[config.mk]
export PLATFORM = asap7
export DESIGN_NAME = lfsr_stream
export DESIGN_NICKNAME = d
export VERILOG_FILES = /design/src/rtl/lfsr_pkg.sv /design/src/rtl/lfsr_period_mon.sv /design/src/rtl/lfsr_stream.sv
export SDC_FILE = /design/constraint.sdc
export NUM_CORES = 1
export LEC_CHECK = 0
export BUFFER_PORTS_ARGS = -buffer_cell BUFx4_ASAP7_75t_R
export CAP_MARGIN = 20
export CORE_MARGIN = 0.75
export CORE_UTILIZATION = 45
export CORNER = WC
export CTS_CLUSTER_DIAMETER = 50
export DETAILED_ROUTE_END_ITERATION = 7
export PLACE_DENSITY = 0.76
export SLEW_MARGIN = 20
export SYNTH_ARGS = -nofsm -noshare
export SYNTH_HDL_FRONTEND = slang
export SYNTH_SLANG_ARGS = --single-unit
[constraint.sdc]
# times in ps, capacitances in fF
create_clock -name clk -period 410 [get_ports clk]
set_clock_uncertainty 20 [all_clocks]
set_input_delay 61.5 -clock clk [delete_from_list [all_inputs] [get_ports clk]]
set_output_delay 61.5 -clock clk [all_outputs]
set_load 2 [all_outputs]
[src/rtl/lfsr_pkg.sv]
// Shared LFSR definitions: default seed, maximal-length tap masks for widths 3..32,
// and the Fibonacci step function used as the common reference model.
package lfsr_pkg;

    localparam logic [7:0] LFSR_SEED_DEFAULT = 8'h8A;
    localparam int         LFSR_W_MIN        = 3;
    localparam int         LFSR_W_MAX        = 32;

    // Bit i of a mask feeds state[i] into the XOR; every entry is a maximal polynomial.
    function automatic logic [31:0] lfsr_default_taps(input int width);
        logic [31:0] taps;
        case (width)
            3:       taps = 32'h0000_0006;
            4:       taps = 32'h0000_000C;
            5:       taps = 32'h0000_0014;
            6:       taps = 32'h0000_0030;
            7:       taps = 32'h0000_0060;
            8:       taps = 32'h0000_00B8;
            9:       taps = 32'h0000_0110;
            10:      taps = 32'h0000_0240;
            11:      taps = 32'h0000_0500;
            12:      taps = 32'h0000_0829;
            13:      taps = 32'h0000_100D;
            14:      taps = 32'h0000_2015;
            15:      taps = 32'h0000_6000;
            16:      taps = 32'h0000_D008;
            17:      taps = 32'h0001_2000;
            18:      taps = 32'h0002_0400;
            19:      taps = 32'h0004_0023;
            20:      taps = 32'h0009_0000;
            21:      taps = 32'h0014_0000;
            22:      taps = 32'h0030_0000;
            23:      taps = 32'h0042_0000;
            24:      taps = 32'h00E1_0000;
            25:      taps = 32'h0120_0000;
            26:      taps = 32'h0200_0023;
            27:      taps = 32'h0400_0013;
            28:      taps = 32'h0900_0000;
            29:      taps = 32'h1400_0000;
            30:      taps = 32'h2000_0029;
            31:      taps = 32'h4800_0000;
            32:      taps = 32'h8020_0003;
            default: taps = 32'h0000_00B8;
        endcase
        return taps;
    endfunction

    // Operands are zero-extended to 32 bits; the caller keeps the low WIDTH bits.
    function automatic logic [31:0] lfsr_next(input logic [31:0] state, input logic [31:0] taps);
        return {state[30:0], ^(state & taps)};
    endfunction

endpackage

[src/rtl/lfsr_period_mon.sv]
// Period monitor: counts accepted steps and flags the return to the start word.
// Built only when LFSR_PERIOD_CHK_EN is defined.
module lfsr_period_mon
    import lfsr_pkg::*;
#(
    parameter int               WIDTH = 8,
    parameter logic [WIDTH-1:0] SEED  = WIDTH'(LFSR_SEED_DEFAULT)
) (
    input  logic             clk,
    input  logic             reset,
    input  logic             accept_i,
    input  logic             load_i,
    input  logic [WIDTH-1:0] load_word_i,
    input  logic [WIDTH-1:0] next_i,
    output logic             period_done_o,
    output logic [WIDTH-1:0] period_len_o
);

    logic [WIDTH-1:0] start_q, start_d;
    logic [WIDTH-1:0] cnt_q, cnt_d;
    logic [WIDTH-1:0] len_q, len_d;
    logic             done_q, done_d;
    logic [WIDTH-1:0] cnt_inc;

    // Saturate rather than wrap so a runaway count never aliases a short period.
    assign cnt_inc = (&cnt_q) ? cnt_q : cnt_q + 1'b1;

    always_comb begin
        start_d = start_q;
        cnt_d   = cnt_q;
        len_d   = len_q;
        done_d  = 1'b0;
        if (load_i) begin
            start_d = load_word_i;
            cnt_d   = '0;
        end else if (accept_i) begin
            if (next_i == start_q) begin
                done_d = 1'b1;
                len_d  = cnt_inc;
                cnt_d  = '0;
            end else begin
                cnt_d  = cnt_inc;
            end
        end
    end

    always_ff @(posedge clk) begin
        if (reset) begin
            start_q <= SEED;
            cnt_q   <= '0;
            len_q   <= '0;
            done_q  <= 1'b0;
        end else begin
            start_q <= start_d;
            cnt_q   <= cnt_d;
            len_q   <= len_d;
            done_q  <= done_d;
        end
    end

    assign period_done_o = done_q;
    assign period_len_o  = len_q;

endmodule

[src/rtl/lfsr_stream.sv]
// Fibonacci LFSR presented as a valid/ready stream, with runtime seed load and
// all-zero lock-up recovery. Optional period monitor under LFSR_PERIOD_CHK_EN.
module lfsr_stream
    import lfsr_pkg::*;
#(
    parameter int               WIDTH = 8,
    parameter logic [WIDTH-1:0] TAPS  = WIDTH'(lfsr_default_taps(WIDTH)),
    parameter logic [WIDTH-1:0] SEED  = WIDTH'(LFSR_SEED_DEFAULT)
) (
    input  logic             clk,
    input  logic             reset,
    input  logic             en,
    output logic [WIDTH-1:0] out_data,
    output logic             out_valid,
    input  logic             out_ready,
    input  logic             load_valid,
    input  logic [WIDTH-1:0] load_seed,
    output logic             lockup,
    output logic             period_done,
    output logic [WIDTH-1:0] period_len
);

    logic [WIDTH-1:0] state_q, state_d;
    logic             valid_q;
    logic             lockup_q, lockup_d;
    logic [WIDTH-1:0] next_word;
    logic [WIDTH-1:0] load_word;
    logic             accept;
    logic             zero_load;

    assign next_word = {state_q[WIDTH-2:0], ^(state_q & TAPS)};
    assign accept    = valid_q & out_ready & en;
    // An all-zero state would stick forever, so a zero load is replaced by SEED.
    assign zero_load = load_valid & (load_seed == '0);
    assign load_word = (load_seed == '0) ? SEED : load_seed;

    always_comb begin
        state_d  = state_q;
        lockup_d = 1'b0;
        if (load_valid) begin
            state_d  = load_word;
            lockup_d = zero_load;
        end else if (accept) begin
            state_d  = next_word;
        end
    end

    always_ff @(posedge clk) begin
        if (reset) begin
            state_q  <= SEED;
            valid_q  <= 1'b0;
            lockup_q <= 1'b0;
        end else begin
            state_q  <= state_d;
            valid_q  <= en;
            lockup_q <= lockup_d;
        end
    end

    assign out_data  = state_q;
    assign out_valid = valid_q;
    assign lockup    = lockup_q;

`ifdef LFSR_PERIOD_CHK_EN
    lfsr_period_mon #(
        .WIDTH (WIDTH),
        .SEED  (SEED)
    ) u_period_mon (
        .clk           (clk),
        .reset         (reset),
        .accept_i      (accept),
        .load_i        (load_valid),
        .load_word_i   (load_word),
        .next_i        (next_word),
        .period_done_o (period_done),
        .period_len_o  (period_len)
    );
`else
    assign period_done = 1'b0;
    assign period_len  = '0;
`endif

endmodule

[asap7_excerpts/config.mk]
# Some lines of asap7/config.mk
# The design's config.mk overrides what is set with ?=.
export DONT_USE_CELLS          = *x1p*_ASAP7* *xp*_ASAP7*
export DONT_USE_CELLS          += SDF* ICG*
export IO_PLACER_H             ?= M4
export IO_PLACER_V             ?= M5
export PLACE_DENSITY ?= 0.60
export MIN_ROUTING_LAYER       ?= M2
export MIN_CLK_ROUTING_LAYER   ?= M4
export MAX_ROUTING_LAYER       ?= M7
[asap7_excerpts/tech.lef]
# Some lines of asap7/lef/asap7_tech_1x_201209.lef
LAYER M1
  TYPE ROUTING ;
  DIRECTION VERTICAL ;
  PITCH 0.036 ;
  WIDTH 0.018 ;
END M1
LAYER M2
  TYPE ROUTING ;
  DIRECTION HORIZONTAL ;
  WIDTH 0.018 ;
  PITCH 0.045 0.036 ;
END M2
LAYER M3
  TYPE ROUTING ;
  DIRECTION VERTICAL ;
  PITCH 0.036 ;
  WIDTH 0.018 ;
END M3
LAYER M4
  TYPE ROUTING ;
  DIRECTION HORIZONTAL ;
  PITCH 0.048 ;
  WIDTH 0.024 ;
END M4
LAYER M5
  TYPE ROUTING ;
  DIRECTION VERTICAL ;
  PITCH 0.048 ;
  WIDTH 0.024 ;
END M5
LAYER M6
  TYPE ROUTING ;
  DIRECTION HORIZONTAL ;
  PITCH 0.064 ;
  WIDTH 0.032 ;
END M6
LAYER M7
  TYPE ROUTING ;
  DIRECTION VERTICAL ;
  PITCH 0.064 ;
  WIDTH 0.032 ;
  TYPE ROUTING ;
  DIRECTION VERTICAL ;
END M7
# Some lines of asap7/lef/asap7sc7p5t_28_R_1x_220121a.lef
SITE asap7sc7p5t
  CLASS CORE ;
  SIZE 0.054 BY 0.270 ;
END asap7sc7p5t
[asap7_excerpts/setRC.tcl]
# Some lines of asap7/setRC.tcl
# kohm/um and fF/um, for estimates until the routed wires are extracted.
set_layer_rc -layer M2 -resistance 4.62311E-02 -capacitance 1.84542E-01
set_layer_rc -layer M3 -resistance 3.63251E-02 -capacitance 1.53955E-01
set_layer_rc -layer M4 -resistance 2.03083E-02 -capacitance 1.89434E-01
set_layer_rc -layer M5 -resistance 1.93005E-02 -capacitance 1.71593E-01
set_layer_rc -layer M6 -resistance 1.18619E-02 -capacitance 1.76146E-01
set_layer_rc -layer M7 -resistance 1.25311E-02 -capacitance 1.47030E-01
set_wire_rc -signal -resistance 3.23151E-02 -capacitance 1.73323E-01
set_wire_rc -clock -resistance 5.13971E-02 -capacitance 1.44549E-01
[asap7_excerpts/cells.lib]
/* Excerpt of the cell library that the flow read, with its values unchanged. It holds, for a
   selection of cell families, the type with the most total area after synthesis of run 1. Some
   cells of the worst setup path after synthesis of run 1 are included. Delay tables are given for
   some arcs of that path, cut to the rows and columns near its slews and loads. Where several
   tables fit an arc's edges, the slowest sets its delay; tables that set no delay on this path are
   left out. All files have the units and conditions of the first. Everything else is left out. */
/* asap7/lib/NLDM/asap7sc7p5t_AO_RVT_SS_nldm_211120.lib.gz */
library (asap7sc7p5t_AO_RVT_SS_nldm_211120) {
  delay_model : table_lookup;
  capacitive_load_unit (1,ff);
  leakage_power_unit : "1pW";
  time_unit : "1ps";
  voltage_unit : "1V";
  input_threshold_pct_fall : 50;
  input_threshold_pct_rise : 50;
  nom_temperature : 100;
  nom_voltage : 0.63;
  output_threshold_pct_fall : 50;
  output_threshold_pct_rise : 50;
  slew_lower_threshold_pct_fall : 10;
  slew_lower_threshold_pct_rise : 10;
  slew_upper_threshold_pct_fall : 90;
  slew_upper_threshold_pct_rise : 90;
  operating_conditions (PVT_0P63V_100C) {
    process : 1;
    temperature : 100;
    voltage : 0.63;
  }
  lu_table_template (delay_template_7x7_x1) {
    variable_1 : input_net_transition;
    variable_2 : total_output_net_capacitance;
  }
  cell (AOI22x1_ASAP7_75t_R) {
    area : 0.1458;
    pin (Y) {
      direction : output;
      function : "(!A1 * !B1) + (!A1 * !B2) + (!A2 * !B1) + (!A2 * !B2)";
      max_capacitance : 46.08;
      timing () {
        related_pin : "B1";
        timing_sense : negative_unate;
        timing_type : combinational;
        when : "(!A1 * A2 * B2)";
        cell_rise (delay_template_7x7_x1) {
          index_1 ("20, 40");
          index_2 ("0.72, 1.44");
          values ( \
            "22.141, 26.7896", \
            "26.8379, 31.8662" \
          );
        }
      }
    }
    pin (A1) {
      direction : input;
      capacitance : 0.987656;
      rise_capacitance : 0.987656;
      fall_capacitance : 0.974567;
    }
    pin (A2) {
      direction : input;
      capacitance : 1.12209;
      rise_capacitance : 1.12209;
      fall_capacitance : 1.12164;
    }
    pin (B1) {
      direction : input;
      capacitance : 0.901128;
      rise_capacitance : 0.901128;
      fall_capacitance : 0.89825;
    }
    pin (B2) {
      direction : input;
      capacitance : 1.03835;
      rise_capacitance : 1.02874;
      fall_capacitance : 1.03835;
    }
  }
}
/* asap7/lib/NLDM/asap7sc7p5t_INVBUF_RVT_SS_nldm_220122.lib.gz */
library (asap7sc7p5t_INVBUF_RVT_SS_nldm_211120) {
  cell (BUFx2_ASAP7_75t_R) {
    area : 0.0729;
    leakage_power () {
      value : 1885.9;
    }
    pin (Y) {
      direction : output;
      function : "A";
      max_capacitance : 92.16;
    }
    pin (A) {
      direction : input;
      capacitance : 0.5065;
      rise_capacitance : 0.5065;
      fall_capacitance : 0.506375;
    }
  }
}
/* asap7/lib/NLDM/asap7sc7p5t_OA_RVT_SS_nldm_211120.lib.gz */
library (asap7sc7p5t_OA_RVT_SS_nldm_211120) {
  lu_table_template (delay_template_7x7_x1) {
    variable_1 : input_net_transition;
    variable_2 : total_output_net_capacitance;
  }
  cell (OA211x2_ASAP7_75t_R) {
    area : 0.11664;
    pin (Y) {
      direction : output;
      function : "(A1 * B * C) + (A2 * B * C)";
      max_capacitance : 92.16;
      timing () {
        related_pin : "B";
        timing_sense : positive_unate;
        timing_type : combinational;
        when : "(A1 * !A2 * C)";
        cell_fall (delay_template_7x7_x1) {
          index_1 ("20, 40, 80");
          index_2 ("1.44, 2.88");
          values ( \
            "57.3654, 63.7964", \
            "64.431, 70.8505", \
            "79.6547, 86.0383" \
          );
        }
      }
    }
    pin (A1) {
      direction : input;
      capacitance : 0.452518;
      rise_capacitance : 0.450054;
      fall_capacitance : 0.452518;
    }
    pin (A2) {
      direction : input;
      capacitance : 0.481403;
      rise_capacitance : 0.481403;
      fall_capacitance : 0.480953;
    }
    pin (B) {
      direction : input;
      capacitance : 0.364942;
      rise_capacitance : 0.364942;
      fall_capacitance : 0.359935;
    }
    pin (C) {
      direction : input;
      capacitance : 0.375156;
      rise_capacitance : 0.375156;
      fall_capacitance : 0.368269;
    }
  }
  cell (OAI22x1_ASAP7_75t_R) {
    area : 0.1458;
    leakage_power () {
      value : 2409.13;
    }
    pin (Y) {
      direction : output;
      function : "(!A1 * !A2) + (!B1 * !B2)";
      max_capacitance : 46.08;
    }
    pin (A1) {
      direction : input;
      capacitance : 0.986373;
      rise_capacitance : 0.978498;
      fall_capacitance : 0.986373;
    }
    pin (A2) {
      direction : input;
      capacitance : 1.12479;
      rise_capacitance : 1.12479;
      fall_capacitance : 1.12278;
    }
    pin (B1) {
      direction : input;
      capacitance : 0.900174;
      rise_capacitance : 0.900174;
      fall_capacitance : 0.897666;
    }
    pin (B2) {
      direction : input;
      capacitance : 1.03847;
      rise_capacitance : 1.03847;
      fall_capacitance : 1.02743;
    }
  }
}
/* asap7/lib/NLDM/asap7sc7p5t_SEQ_RVT_SS_nldm_220123.lib */
library (asap7sc7p5t_SEQ_RVT_SS_nldm_220123) {
  cell (DFFHQNx1_ASAP7_75t_R) {
    area : 0.2916;
    leakage_power () {
      value : 3148.24;
    }
    pin (QN) {
      direction : output;
      function : "IQN";
      max_capacitance : 46.08;
    }
    pin (CLK) {
      direction : input;
      capacitance : 0.446638;
      rise_capacitance : 0.446567;
      fall_capacitance : 0.446638;
    }
    pin (D) {
      direction : input;
      capacitance : 0.524726;
      rise_capacitance : 0.524726;
      fall_capacitance : 0.518657;
    }
    ff (IQN,IQNN) {
      clocked_on : "CLK";
      next_state : "!D";
    }
  }
}
/* asap7/lib/NLDM/asap7sc7p5t_SIMPLE_RVT_SS_nldm_211120.lib.gz */
library (asap7sc7p5t_SIMPLE_RVT_SS_nldm_211120) {
  lu_table_template (delay_template_7x7_x1) {
    variable_1 : input_net_transition;
    variable_2 : total_output_net_capacitance;
  }
  cell (NAND2x1_ASAP7_75t_R) {
    area : 0.08748;
    leakage_power () {
      value : 1019.9;
    }
    pin (Y) {
      direction : output;
      function : "(!A) + (!B)";
      max_capacitance : 46.08;
    }
    pin (A) {
      direction : input;
      capacitance : 0.924899;
      rise_capacitance : 0.924899;
      fall_capacitance : 0.89242;
    }
    pin (B) {
      direction : input;
      capacitance : 0.924444;
      rise_capacitance : 0.924352;
      fall_capacitance : 0.924444;
    }
  }
  cell (OR4x1_ASAP7_75t_R) {
    area : 0.10206;
    pin (Y) {
      direction : output;
      function : "(A) + (B) + (C) + (D)";
      max_capacitance : 46.08;
      timing () {
        related_pin : "D";
        timing_sense : positive_unate;
        timing_type : combinational;
        cell_fall (delay_template_7x7_x1) {
          index_1 ("5, 10");
          index_2 ("0.72, 1.44");
          values ( \
            "56.8821, 63.1783", \
            "57.9101, 64.2198" \
          );
        }
      }
    }
    pin (A) {
      direction : input;
      capacitance : 0.553988;
      rise_capacitance : 0.553988;
      fall_capacitance : 0.55117;
    }
    pin (B) {
      direction : input;
      capacitance : 0.50988;
      rise_capacitance : 0.503481;
      fall_capacitance : 0.50988;
    }
    pin (C) {
      direction : input;
      capacitance : 0.505853;
      rise_capacitance : 0.497947;
      fall_capacitance : 0.505853;
    }
    pin (D) {
      direction : input;
      capacitance : 0.524946;
      rise_capacitance : 0.515291;
      fall_capacitance : 0.524946;
    }
  }
  cell (OR5x1_ASAP7_75t_R) {
    area : 0.11664;
    pin (Y) {
      direction : output;
      function : "(A) + (B) + (C) + (D) + (E)";
      max_capacitance : 46.08;
      timing () {
        related_pin : "E";
        timing_sense : positive_unate;
        timing_type : combinational;
        cell_fall (delay_template_7x7_x1) {
          index_1 ("10, 20");
          index_2 ("0.72, 1.44");
          values ( \
            "71.802, 78.8959", \
            "73.7134, 80.7947" \
          );
        }
      }
    }
    pin (A) {
      direction : input;
      capacitance : 0.483058;
      rise_capacitance : 0.483058;
      fall_capacitance : 0.480976;
    }
    pin (B) {
      direction : input;
      capacitance : 0.434739;
      rise_capacitance : 0.428503;
      fall_capacitance : 0.434739;
    }
    pin (C) {
      direction : input;
      capacitance : 0.433194;
      rise_capacitance : 0.425076;
      fall_capacitance : 0.433194;
    }
    pin (D) {
      direction : input;
      capacitance : 0.434474;
      rise_capacitance : 0.424912;
      fall_capacitance : 0.434474;
    }
    pin (E) {
      direction : input;
      capacitance : 0.47167;
      rise_capacitance : 0.461119;
      fall_capacitance : 0.47167;
    }
  }
}
# The excerpt's cells in the synthesized netlist of run 1
[synth_cells_by_type] cell_type="DFFHQNx1" count=10 total_area_um2=2.916
[synth_cells_by_type] cell_type="BUFx2" count=10 total_area_um2=0.729
[synth_cells_by_type] cell_type="NAND2x1" count=7 total_area_um2=0.612
[synth_cells_by_type] cell_type="OAI22x1" count=4 total_area_um2=0.583
[synth_cells_by_type] cell_type="AOI22x1" count=3 total_area_um2=0.437
[synth_cells_by_type] cell_type="OA211x2" count=1 total_area_um2=0.117
[synth_cells_by_type] cell_type="OR5x1" count=1 total_area_um2=0.117
[synth_cells_by_type] cell_type="OR4x1" count=1 total_area_um2=0.102
[synth_cells_by_type] cell_type="other types (16)" count=41 total_area_um2=3.514
[synth_cells_by_type] cell_type="total" count=78 total_area_um2=9.127

# Cell delays on the worst setup path before layout of run 1
# OpenSTA, ideal clock, no wires.
[synth_path_start] path_type="input -> register" input_arrival_ps=61.5
[synth_path_arcs] cell_type="OR4x1" pins="D -> Y" edges="fall -> fall" in_slew_ps=0.0 fanout=1 output_load_fF=0.47 arc_delay_ps=53.7
[synth_path_arcs] cell_type="OR5x1" pins="E -> Y" edges="fall -> fall" in_slew_ps=19.7 fanout=2 output_load_fF=1.31 arc_delay_ps=79.5
[synth_path_arcs] cell_type="OA211x2" pins="B -> Y" edges="fall -> fall" in_slew_ps=32.8 fanout=3 output_load_fF=2.83 arc_delay_ps=68.1
[synth_path_arcs] cell_type="AOI22x1" pins="B1 -> Y" edges="fall -> rise" in_slew_ps=31.7 fanout=1 output_load_fF=0.52 arc_delay_ps=23.6
[synth_capture] arrival_time_ps=286.4 required_time_ps=360.2 setup_slack_ps=73.8

==> flow_metrics.tcl, run 1 <==
set metrics [dict create \
    cp.buffers_inverters 1 \
    clkTransAtPathRegs_ps 34 \
    row_count 16 \
    cap_violations 0 \
    cts.sinks 10 \
    coreArea_um2 19.4 \
    ys_warn_count 1 \
    period_share_pct 77.7 \
    required_ps 424 \
    h-tree-depth 1 \
    min_period_ps 319 \
    yosysUniqueCellTypes 24 \
    io_pins 32 \
    cpMaxStageDelayCell "OR5x1" \
    p_total_uw 60.5 \
    io_buffers 22 \
    start_util_pct 47.1 \
    cts_made_buffers 3 \
    slew_violations 0 \
    grt_overflow 0 \
    synth_seq_area_share_pct 31.9 \
    syn_area_um2 9.13 \
    holdBufCountCts 0 \
    r2r_slack_ps 122 \
    wl_m4_um 18 \
    layout_commonest_cell "BUFx4" \
    nNetsFinal 114 \
    leakagePower_uw 0.139 \
    dp_hpwl_um 147 \
    tightestPinTransition_ps 89.5 \
    status "finished clean" \
    die_w_um 6.00 \
    ctsRootBufferMaster "BUFx2" \
    worstSkewPairLatency_ps 59 \
    p_per_area_nw_per_um2 5030 \
    worstSetupStartpointType "primary input" \
    max_stage_delay_ps 81 \
    dieArea_um2 36.0 \
    dp_slack_ps 29.2 \
    fmax_ghz 3.14 \
    routed_via_density 5.44 \
    drc 0 \
    cp_cell_sequence "BUFx4 > OR4x1 > OR5x1 > OA211x2 > AOI22x1" \
    drtIter0Drc 6 \
    drive_above_1_share_pct 37.0 \
    m2Wirelength_um 63 \
    final_cell_mix "22 x BUFx4, 12 x INVx1, 10 x DFFHQNx1" \
    hp-class "primary input to register" \
    final-hold-violation-count 0 \
    cts_buffer_depth 2 \
    cts_tree "built" \
    max-vdd-ir-drop_uv 1870 \
    synth-seq-cells 10 \
    routed-via-count 718 \
    ant_nets 0 \
    tns_ps 0 \
    critPathMaxFanout 3 \
    area_growth_pct 31.8 \
    crit_path_end_kind "register" \
    grt_pass1_vias 682 \
    routedWlPerCell_um 1.36 \
    post-cts-setup-buffer-count 0 \
    place_congestion 0.484 \
    crit_arrival_ps 332 \
    finalWorstSetupSlack_ps 91.3 \
    diodes 0 \
    path_delay_family "simple AND/OR/NAND/NOR gates" \
    wirelength_um 179 \
    firstDrtPassIters 2 \
    syn_inst 78 \
    grt_max_degree 16 \
    max_slew_margin_pct 72.0 \
    cts_resized 0 \
    fp.dieH_um 6.00 \
    rsz0062_at_grt "false" \
    track_usage_pct 6.67 \
    critPathKind "primary input to register" \
    grt_pass1_wl_um 290 \
    avgSynthCellArea_um2 0.117 \
    setup_viol 0 \
    m3WireLength_um 83 \
]
## cells in the mapped netlist (all sizes together)
master  number  area share (%)
TIELO        1            0.48
OAI22        4             6.4
OR2          2             1.9
AND4         4             4.5
OR4          1             1.1
AO21         5             4.8
NAND3        1             1.8
OR5          1             1.3
AND2         1            0.96
OA211        1             1.3
XOR2         1             1.8
AND3         2             1.9
INV         13             6.9
DFFHQN      10              32
OA21         3             3.4
AOI22        3             4.8
OR3          1            0.96
NAND2        7             6.7
AO32         1             1.3
NOR2         2             1.9
BUF         12              11
XNOR2        2             3.5
## routing by layer
| layer | vias to the layer above | global-route usage (%) | part of all wire, % |
|---|---|---|---|
| M3 | 55 | 12.6 | 46 |
| M6 | 0 | 0 | 0 |
| M4 | 24 | 3.66 | 10 |
| M2 | 353 | 12.9 | 35 |
| M5 | 0 | 3.80 | 7.8 |
| M1 | 286 | - | - |
| M7 | - | 0 | 0 |
## power by group
part / internal, µW / total (µW) / switching [µW]
clock: 9.28 / 17.6 / 8.33
combinational: 8.99 / 16.8 / 7.70
sequential: 24.4 / 26.1 / 1.66
total: 42.7 / 60.5 / 17.7
## sequential cells by signal, indices dropped and copies added, names as in the netlist
signal	cells
out_data	8
lockup	1
out_valid	1
## path summary, 6_finish.rpt
kind,startpoint,endpoint,depth (start not counted)
setup / recovery,load_seed[5],out_data[3],5
hold / removal,reset,out_data[6],2
setup reg to reg,out_valid,out_data[3],4
hold reg to reg,out_data[1],out_data[1],1
## worst register-to-register path, delay by kind of cell, from the launching register on
family / cells / stage delay, ps
buf+inv: 1 / 23
compound gates: 1 / 25
flops: 1 / 97
simple gates: 2 / 120
## stage by stage
step	instances	hold WS, ps	utilization [%]	cell area (µm²)
3_3_place_gp	128	63.9	60.4	11.7
2_1_floorplan	86	49.8	-	9.48
4_1_cts	132	12.9	62.1	12.0
5_1_grt	132	11.4	62.1	12.0
6_report	132	13.1	62.1	12.0
3_5_place_dp	128	65.3	60.4	11.7
## cell families after synthesis
logic type	Yosys count	share of synthesized area (%)
AO/OA/AOI/OAI	17	21.9
flip-flops	10	31.9
buffers and inverters	25	17.4
XOR/XNOR	3	5.27
other	1	0.479
AND/OR/NAND/NOR	22	23.0
## layout make-up
| type | count | area, µm² |
|---|---|---|
| clock buffers | 4 | 0.335 |
| fillers | 114 | 7.33 |
| inverters | 13 | 0.627 |
| multi-input cells | 42 | 4.58 |
| flip-flops and latches | 10 | 2.92 |
| well taps | 32 | 0.933 |
| tie cells | 9 | 0.394 |
| repair buffers | 22 | 2.25 |
Note: power is estimated with default switching activity, not from simulation.
==> run 2, diff against run 1 <==
==> constraint.sdc (replaced) <==
# times in ps, capacitances in fF
create_clock -name clk -period 310 [get_ports clk]
set_clock_uncertainty 20 [all_clocks]
set_input_delay 46.5 -clock clk [delete_from_list [all_inputs] [get_ports clk]]
set_output_delay 46.5 -clock clk [all_outputs]
set_load 2 [all_outputs]
==> flow_metrics.tcl, run 2 (synthesis results as in run 1) <==
set metrics [dict create \
    seq_power_share_pct 41.1 \
    diodes 0 \
    slew_violations 0 \
    firstDrtPassIters 2 \
    dp_slack_ps -43.4 \
    cpMaxStageDelayCell "DFFHQNx1" \
    wl_m4_um 23 \
    routedWlPerCell_um 1.31 \
    nNetsFinal 125 \
    min_period_ps 304 \
    drc 0 \
    drtIter0Drc 7 \
    io_pins 32 \
    grt_overflow 0 \
    worstHoldStart "load_seed[2]" \
    max_slew_margin_pct 70.8 \
    largest_reg_flops 8 \
    cts_buffer_depth 2 \
    max_stage_delay_ps 86 \
    switching_power_uw 24.0 \
    cap_violations 0 \
    crit_arrival_ps 238 \
    p_int_uw 58.3 \
    cts_tree "built" \
    period_share_pct 98.1 \
    final-hold-violation-count 0 \
    tightestPinTransition_ps 93.4 \
    die_w_um 6.00 \
    critPathMaxFanout 2 \
    grt_max_degree 15 \
    clkTransAtPathRegs_ps 33 \
    hp-class "primary input to register" \
    leakagePower_uw 0.155 \
    swShare_pct 29.1 \
    fp.dieH_um 6.00 \
    max-vdd-ir-drop_uv 1680 \
    ant_nets 0 \
    p_total_uw 82.5 \
    row_count 16 \
    required_ps 244 \
    routed-via-count 744 \
    ctsRootBufferMaster "BUFx2" \
    start_util_pct 47.1 \
    io_buffers 22 \
    critPathKind "register to output pin" \
    track_usage_pct 6.99 \
    startpoint "out_data[7]" \
    h-tree-depth 1 \
    fin_util_pct 66.7 \
    cts_made_buffers 3 \
    hold-worst-slack_ps 7.90 \
    finalWorstSetupSlack_ps 5.99 \
    area_growth_pct 41.5 \
    cp_cell_sequence "BUFx2 > INVx1 > BUFx4" \
    reg2reg_from "out_data[3]" \
    tns_ps 0 \
    power_frac_comb_pct 30.5 \
    m3WireLength_um 86 \
    p_per_area_nw_per_um2 6390 \
    coreArea_um2 19.4 \
    m2Wirelength_um 63 \
    grt_pass1_vias 767 \
    dp_hpwl_um 149 \
    wirelength_um 187 \
    dieArea_um2 36.0 \
    status "finished clean" \
    routed_via_density 5.20 \
    top_layer_used "M5" \
    final_cell_mix "22 x BUFx4, 12 x INVx1, 12 x BUFx2" \
    cts.sinks 10 \
    worstSkewPairLatency_ps 59 \
    worstSetupStartpointType "register" \
    layout_commonest_cell "BUFx4" \
    place_congestion 0.484 \
    crit_path_end_kind "output pin" \
    pwr-share-clk_pct 28.4 \
    drive_above_1_share_pct 43.2 \
    grt_pass1_wl_um 310 \
    setup_viol 0 \
    fmax_ghz 3.29 \
]
run 2: worst paths after layout:
| check | end | slack [ps] | cells after the start |
|---|---|---|---|
| max | out_data[7] | 6 | 3 |
| min reg2reg | out_data[1] | 68 | 1 |
| min | out_data[2] | 8 | 3 |
| max reg2reg | out_data[0] | 11 | 5 |
run 2: per-stage QoR:
step                      instances  instance area [µm²]
after CTS                       141                 12.8
after global routing            143                 12.9
after global placement          135                 12.3
after floorplan                  86                 9.48
after detailed placement        135                 12.3
final                           143                 12.9
run 2: routing by layer:
metal / GRT usage [%] / up-vias
M1: - / 308
M4: 2.80 / 21
M5: 4.18 / 0
M3: 12.0 / 60
M2: 15.7 / 355
M7: 0 / -
M6: 0 / 0
run 2: timing repair:
item | 4_1_cts | 5_1_grt
hold buffers | 1 | 0
hold endpoints to repair | 4 | 0
setup endpoints to repair | 1 | 2
resized for setup | 0 | 1
setup buffers | 1 | 2
cloned | 0 | 0
run 2: power groups by stage:
stage	registers (µW)	clock network, µW	logic, µW
after floorplan	35.1	0	15.8
after global placement	35.1	0	23.8
after detailed placement	35.1	0	23.9
after CTS	34.0	23.7	24.5
after global routing	34.1	24.8	26.4
final	34.0	23.4	25.1
run 2: final cells by class:
class                           count  area, µm²
Inverter                           13      0.627
Timing Repair Buffer               33       3.13
Tap cell                           32      0.933
Clock buffer                        4      0.335
Multi-Input combinational cell     42       4.58
Tie cell                            9      0.394
Sequential cell                    10       2.92
Fill cell                         116       6.44
run 2: worst max-delay path: cells and delay by family (launching register included):
| family | cells | cell delay (ps) |
|---|---|---|
| flip-flops | 1 | 86 |
| buffers and inverters | 3 | 92 |
==> run 3, diff against run 2 <==
==> constraint.sdc (replaced) <==
# times in ps, capacitances in fF
create_clock -name clk -period 310 [get_ports clk]
set_clock_uncertainty 20 [all_clocks]
set_input_delay 15.5 -clock clk [delete_from_list [all_inputs] [get_ports clk]]
set_output_delay 15.5 -clock clk [all_outputs]
set_load 2 [all_outputs]
==> flow_metrics.tcl, run 3 (synthesis results as in run 1) <==
set metrics [dict create \
    grt_overflow 0 \
    die_w_um 6.00 \
    layout_commonest_cell "BUFx4" \
    critPathKind "register to register" \
    worstHoldStart "load_seed[6]" \
    largest_reg_flops 8 \
    grt_pass1_wl_um 314 \
    status "finished clean" \
    routedWlPerCell_um 1.29 \
    cts_made_buffers 3 \
    grtUsagem2_pct 13.8 \
    power_frac_comb_pct 32.1 \
    rr_endpoint "out_data[2]" \
    p_int_uw 53.4 \
    clkTransAtPathRegs_ps 28 \
    cap_violations 0 \
    slew_violations 0 \
    grt_max_degree 9 \
    start_util_pct 47.1 \
    area_growth_pct 40.1 \
    p_per_area_nw_per_um2 5930 \
    critPathMaxFanout 7 \
    rsz0062_at_grt "false" \
    worstSetupStartpointType "register" \
    row_count 16 \
    dp_slack_ps -19.3 \
    dieArea_um2 36.0 \
    hp-class "primary input to register" \
    seq_power_share_pct 45.2 \
    post-cts-setup-buffer-count 0 \
    diodes 0 \
    top_usage_layer "M2" \
    dp_hpwl_um 146 \
    fin_util_pct 66.0 \
    fp.dieH_um 6.00 \
    leakagePower_uw 0.150 \
    pwr-share-clk_pct 22.7 \
    place_congestion 0.476 \
    hold_depth 4 \
    swShare_pct 29.3 \
    switching_power_uw 22.2 \
    reg2reg_depth 5 \
    io_pins 32 \
    cts_buffer_depth 2 \
    setup_viol 0 \
    firstDrtPassIters 3 \
    nNetsFinal 126 \
    crit_arrival_ps 312 \
    r2r_slack_ps 18 \
    wirelength_um 184 \
    final-hold-violation-count 0 \
    coreArea_um2 19.4 \
    max_slew_margin_pct 71.2 \
    h-tree-depth 1 \
    drtIter0Drc 24 \
    ant_nets 0 \
    grt_pass1_vias 779 \
    max-vdd-ir-drop_uv 1820 \
    tightestPinTransition_ps 92.0 \
    p_total_uw 75.8 \
    io_buffers 22 \
    tns_ps 0 \
    hold-worst-slack_ps 6.38 \
    period_share_pct 94.1 \
    track_usage_pct 7.10 \
    min_period_ps 292 \
    cts_resized 0 \
    m4_usage_pct 4.27 \
    m3_usage_pct 12.4 \
    worstSkewPairLatency_ps 57 \
    routed-via-count 745 \
    drc 0 \
    finalWorstSetupSlack_ps 18.2 \
    crit_path_end_kind "register" \
    required_ps 330 \
    cts_tree "built" \
    reg2reg_from "out_valid" \
    fmax_ghz 3.43 \
    cts.sinks 10 \
    ctsRootBufferMaster "BUFx2" \
    worstHoldEndpoint "out_data[6]" \
    routed_via_density 5.21 \
    final_cell_mix "22 x BUFx4, 15 x BUFx2, 12 x INVx1" \
    drive_above_1_share_pct 43.2 \
]
[run 3: per-layer routing]
metal  wire (µm)  vias to the layer above
M1             -                      309
M7             0                        -
M6             0                        0
M5            18                        0
M2            64                      360
M3            77                       52
M4            23                       24
[run 3: metrics by stage]
stage	cell area, µm²	cells
2_1_floorplan	9.48	86
3_3_place_gp	12.1	134
3_5_place_dp	12.1	134
4_1_cts	12.7	142
5_1_grt	12.8	143
6_report	12.8	143
[run 3: worst max-delay path by stage]
stage	to	slack [ps]	cells after the start	from
detailed placement	out_data[7]	-19	5	load_seed[5]
global route	out_data[2]	8	5	out_valid
CTS	out_data[2]	20	5	out_valid
finish	out_data[2]	18	5	out_valid
floorplan	out_data[1]	20	4	load_seed[5]
global placement	out_data[7]	-17	5	load_seed[5]
[run 3: critical path, cell delays in order (launching register included)]
cell and delay (ps):
DFFHQNx1 97, INVx5 25, NAND3x1 37, AO21x1 43, OAI22x1 20, BUFx2 32
[run 3: timing repair]
action	CTS	global route
endpoints found under the setup margin	0	0
hold buffers	5	1
endpoints found under the hold margin	6	1
[run 3: cell type report]
cell class / instances / area, µm²
clock buffers: 3 / 0.219
flip-flops and latches: 10 / 2.92
well taps: 32 / 0.933
repair buffers: 34 / 3.12
inverters: 13 / 0.627
fillers: 113 / 6.58
tie cells: 9 / 0.394
multi-input cells: 42 / 4.58
[run 3: power by group through the flow]
stage | sequential (µW) | combinational [µW] | clock, µW
6_report | 34.3 | 24.3 | 17.2
5_1_grt | 34.4 | 25.6 | 18.6
4_1_cts | 34.3 | 24.1 | 17.5
3_5_place_dp | 35.3 | 23.1 | 0
3_3_place_gp | 35.2 | 23.1 | 0
2_1_floorplan | 35.1 | 15.8 | 0
